### config.mk
export PLATFORM = asap7
export DESIGN_NAME = adder_4b_rtl_flat
export DESIGN_NICKNAME = d
export VERILOG_FILES = /design/src/rtl/adder_4b_rtl_if.sv /design/src/rtl/adder_4b_rtl.sv /design/src/flat_wrapper.sv
export SDC_FILE = /design/constraint.sdc
export NUM_CORES = 1
export LEC_CHECK = 0
export BUFFER_PORTS_ARGS = -buffer_cell BUFx2_ASAP7_75t_R
export CAP_MARGIN = 20
export CORE_MARGIN = 1
export CORE_UTILIZATION = 25
export CORNER = BC
export CTS_CLUSTER_SIZE = 30
export DETAILED_ROUTE_END_ITERATION = 12
export GPL_TIMING_DRIVEN = 0
export SYNTH_ARGS = -nofsm -noshare
export SYNTH_HDL_FRONTEND = slang
export SYNTH_SLANG_ARGS = --single-unit
### constraint.sdc
# times in ps, capacitances in fF
create_clock -name clk -period 730 [get_ports clk]
set_input_delay 182.5 -clock clk [delete_from_list [all_inputs] [get_ports clk]]
set_output_delay 182.5 -clock clk [all_outputs]
set_load 0.5 [all_outputs]
### src/rtl/adder_4b_rtl_if.sv
// Operand/result bundle for the 4-bit adder: operands in, combinational and
// registered results plus overflow counter out.
interface adder_4b_rtl_if;
  logic [3:0] a;
  logic [3:0] b;
  logic [3:0] sum;
  logic       cout;
  logic [3:0] sum_q;
  logic       cout_q;
  logic       valid_q;
  logic [3:0] ovf_cnt;

  modport master (
    output a, b,
    input  sum, cout, sum_q, cout_q, valid_q, ovf_cnt
  );

  modport slave (
    input  a, b,
    output sum, cout, sum_q, cout_q, valid_q, ovf_cnt
  );
endinterface

### src/rtl/adder_4b_rtl.sv
// 4-bit ripple-carry adder with a registered copy of the result, a valid flag
// and a saturating count of carry-out cycles.
module adder_4b_rtl (
  input  logic           clk,
  input  logic           reset,
  adder_4b_rtl_if.slave  bus
);

  logic [4:0] carry;
  logic [3:0] sum_c;
  logic [3:0] sum_r;
  logic       cout_r;
  logic       valid_r;
  logic [3:0] ovf_r;

  assign carry[0] = 1'b0;

  for (genvar i = 0; i < 4; i++) begin : g_fa
    assign sum_c[i]   = bus.a[i] ^ bus.b[i] ^ carry[i];
    assign carry[i+1] = (bus.a[i] & bus.b[i]) |
                        (bus.a[i] & carry[i]) |
                        (bus.b[i] & carry[i]);
  end

  assign bus.sum  = sum_c;
  assign bus.cout = carry[4];

  // Reset wins over load and count, even on a carry-out edge.
  always_ff @(posedge clk) begin
    if (reset) begin
      sum_r   <= 4'd0;
      cout_r  <= 1'b0;
      valid_r <= 1'b0;
      ovf_r   <= 4'd0;
    end else begin
      sum_r   <= sum_c;
      cout_r  <= carry[4];
      valid_r <= 1'b1;
      if (carry[4] && (ovf_r != 4'hF)) begin
        ovf_r <= ovf_r + 4'd1;
      end
    end
  end

  assign bus.sum_q   = sum_r;
  assign bus.cout_q  = cout_r;
  assign bus.valid_q = valid_r;
  assign bus.ovf_cnt = ovf_r;

endmodule

### src/flat_wrapper.sv
// flat-port wrapper written by rule: the top's interface ports become plain ports
module adder_4b_rtl_flat 
  (clk, reset, bus_a, bus_b, bus_sum, bus_cout, bus_sum_q, bus_cout_q, bus_valid_q, bus_ovf_cnt);
  adder_4b_rtl_if bus_i ();
  input  logic clk;
  input  logic reset;
  input wire logic [$bits(bus_i.a)-1:0] bus_a;
  input wire logic [$bits(bus_i.b)-1:0] bus_b;
  output wire logic [$bits(bus_i.sum)-1:0] bus_sum;
  output wire logic [$bits(bus_i.cout)-1:0] bus_cout;
  output wire logic [$bits(bus_i.sum_q)-1:0] bus_sum_q;
  output wire logic [$bits(bus_i.cout_q)-1:0] bus_cout_q;
  output wire logic [$bits(bus_i.valid_q)-1:0] bus_valid_q;
  output wire logic [$bits(bus_i.ovf_cnt)-1:0] bus_ovf_cnt;
  assign bus_i.a = bus_a;
  assign bus_i.b = bus_b;
  assign bus_sum = bus_i.sum;
  assign bus_cout = bus_i.cout;
  assign bus_sum_q = bus_i.sum_q;
  assign bus_cout_q = bus_i.cout_q;
  assign bus_valid_q = bus_i.valid_q;
  assign bus_ovf_cnt = bus_i.ovf_cnt;
  adder_4b_rtl u_core (.clk(clk), .reset(reset), .bus(bus_i));
endmodule
==> impl_results.md <==
* Required time of the worst setup path at 548 ps
* First-pass GRT wire length at 174 um
* H-tree depth reported by CTS at 1
* Peak supply drop at 1.05 mV
* Leak at 5.09 nW
* # clock sinks at 10
* Critical Path AT at 345 ps
* Final HPWL DP at 94 um
* Outcome: finished, final reports clean
* Setup Viol. Count Final at 0
* Initial Util at 26.3%
* Power Density at 5430 mW/mm2
* Growth of design area from synthesis to finish at 48.3%
* # hold bufs at CTS at 0
* Post-CTS sizing at 0
* Die area at 49.5 um2
* Antenna-violating nets left at 0
* Min-delay src: u_core.bus.ovf_cnt[0]
* GRT Overall Usage at 2.94%
* Final WL at 106 um
* Mapped Area at 6.34 um2
* RSZ-0062 raised after global routing: no
* Post-CTS Setup Repair Bufs at 0
* Worst Slack Setup Final at 203 ps
* Fraction of layout cells with a size suffix above 1 at 46.2%
* IO Port Bufs at 23
* Worst reg2reg path depth at 3
* Hold slack at 50.3 ps
* Clock tree buffer depth at 2
* Total core area at 24.1 um2
* Final hold vios at 0
* Top-count cell post-synth: INVx1
* Worst skew pair latency at 29 ps
* Die Y at 7.04 um
* Sum Neg Setup Slack at 0 ps
* Placer Congestion at 0.491
* Synth top area cells: DFFHQNx1, INVx1, FAx1
* Vias in the first global route at 480
* Asr flop ratio synth at 0%
* 1st-pass router iterations at 2
* Yosys reg bits at 10
* CTS tree: built
* Final Cycle Share at 72.2%
* Crit path launch type: input pin
* Routed vias at 467
* Number of buffers created by CTS at 3
* Synth Flop Type: DFFHQNx1
* Critical path peak fanout at 5
* CP Class: in -> out
* Largest net degree at the start of global routing at 7
* Distinct cells, synth at 16
* Crit end category: primary output
* Hold crit path type: reg -> reg
* Io pins at 25
* Synthesized area per cell at 0.124 um2
* Via/cell ratio at 4.10
* Starting DRT DRC Count at 12
* Reg2reg end: u_core.bus.ovf_cnt[2]
* Hold EP: u_core.bus.ovf_cnt[0]
* Reg2reg setup slack at 616 ps
* Synth Net Count at 64
* ANT cells at 0
* Relative slew slack at 78.6%
* Post-synth top cells: INVx1, DFFHQNx1, NOR2x1
* Grt total ovfl at 0
* Final core utilization at 38.9%
* Number of fill cells in the layout at 136
* Synth top area share at 46.0%
* Hold depth at 2
* Cell taking the most area after synthesis: DFFHQNx1
* Slew @ Worst Pin at 68.4 ps
* FF-to-FF Start: u_core.bus.ovf_cnt[0]
* Max cap viols at 0
* FMAX at 1900 MHz
* Crit path time final at 527 ps
* CTS root buf: BUFx2
* Post-synthesis sequential area ratio at 46.0%
* Setup WS pre-CTS at 202 ps
* Yosys warns at 1
* Post-route DRC at 0
* Max Transition Viols Final at 0
* NumNets Final at 92
* Layout Skew at 0.261 ps
* Mapped Cells at 51
* Die width at 7.04 um
* Clock slew seen by the registers of the worst setup and hold paths at 15 ps
* Rows at 18
* Routed WL per cell at 0.930 um
## worst max-delay path, stage by stage
cell	delay (ps)
BUFx2	13
NAND2x1	12
FAx1	18
FAx1	20
INVx1	12
FAx1	61
INVx1	12
BUFx2	14
## layout make-up
type                            count  area (um2)  share of cell area (%)
Tap cell                           36        1.05                    11.2
Clock buffer                        4       0.335                    3.57
Multi-Input combinational cell     23        2.54                    27.0
Buffer                              1       0.146                    1.55
Inverter                           17       0.744                    7.91
Sequential cell                    10        2.92                    31.0
Timing Repair Buffer               23        1.68                    17.8
## report_power, final
part / switching [W] / total [W] / internal (W)
sequential: 0.000000821 / 0.0000235 / 0.0000227
combinational: 0.00000491 / 0.0000114 / 0.00000646
clock: 0.00000736 / 0.0000162 / 0.00000879
total: 0.0000131 / 0.0000510 / 0.0000379
## routing by layer
layer  GRT usage (%)  wire (um)  up-vias
M1                 -          -      191
M2              4.23         33      225
M3              5.59         48       34
M4              1.67         13       17
M5              3.24         12        0
M6                 0          0        0
M7                 0          0        -
## logic make-up (layout without fill, tap and decap cells)
family          after synthesis  in the layout  synth area share [%]
buf+inv                      18             45                  14.0
simple gates                 15             15                  21.1
flops                        10             10                  46.0
compound gates                4              4                  6.67
fa+ha+maj                     3              3                  9.66
xor+xnor                      1              1                  2.53
## worst max path at each step
stage          slack (ps)  cells after the start         end      from
2_1_floorplan         241                      6  bus_sum[3]  bus_a[0]
3_3_place_gp          203                      8  bus_sum[3]  bus_a[0]
3_5_place_dp          202                      8  bus_sum[3]  bus_a[0]
4_1_cts               202                      8  bus_sum[3]  bus_a[0]
5_1_grt               192                      8  bus_sum[3]  bus_a[0]
6_report              203                      8  bus_sum[3]  bus_a[0]
## state kept, by name, summed over array words and instances (netlist names)
name                count
u_core.bus.cout_q       1
u_core.bus.ovf_cnt      4
u_core.bus.sum_q        4
u_core.bus.valid_q      1
## metrics by stage
stage                     instance area [um2]  total power, W  instances
after floorplan                          6.34       0.0000304         51
after global routing                     9.40       0.0000529        114
after global placement                   9.07       0.0000356        110
after CTS                                9.40       0.0000516        114
final                                    9.40       0.0000510        114
after detailed placement                 9.07       0.0000357        110
## cells in the final DEF (no fill, tap or decap), drive strengths merged
cell type  synthesis  routed
OA21               1       1
AND2               2       2
OA211              1       1
INV               17      17
NAND2              2       2
AND3               1       1
AOI21              1       1
XOR2               1       1
AO21               1       1
OR2                1       1
OR3                3       3
DFFHQN            10      10
FA                 3       3
NOR2               6       6
BUF                1      28
(Power assumes the default switching activity.)
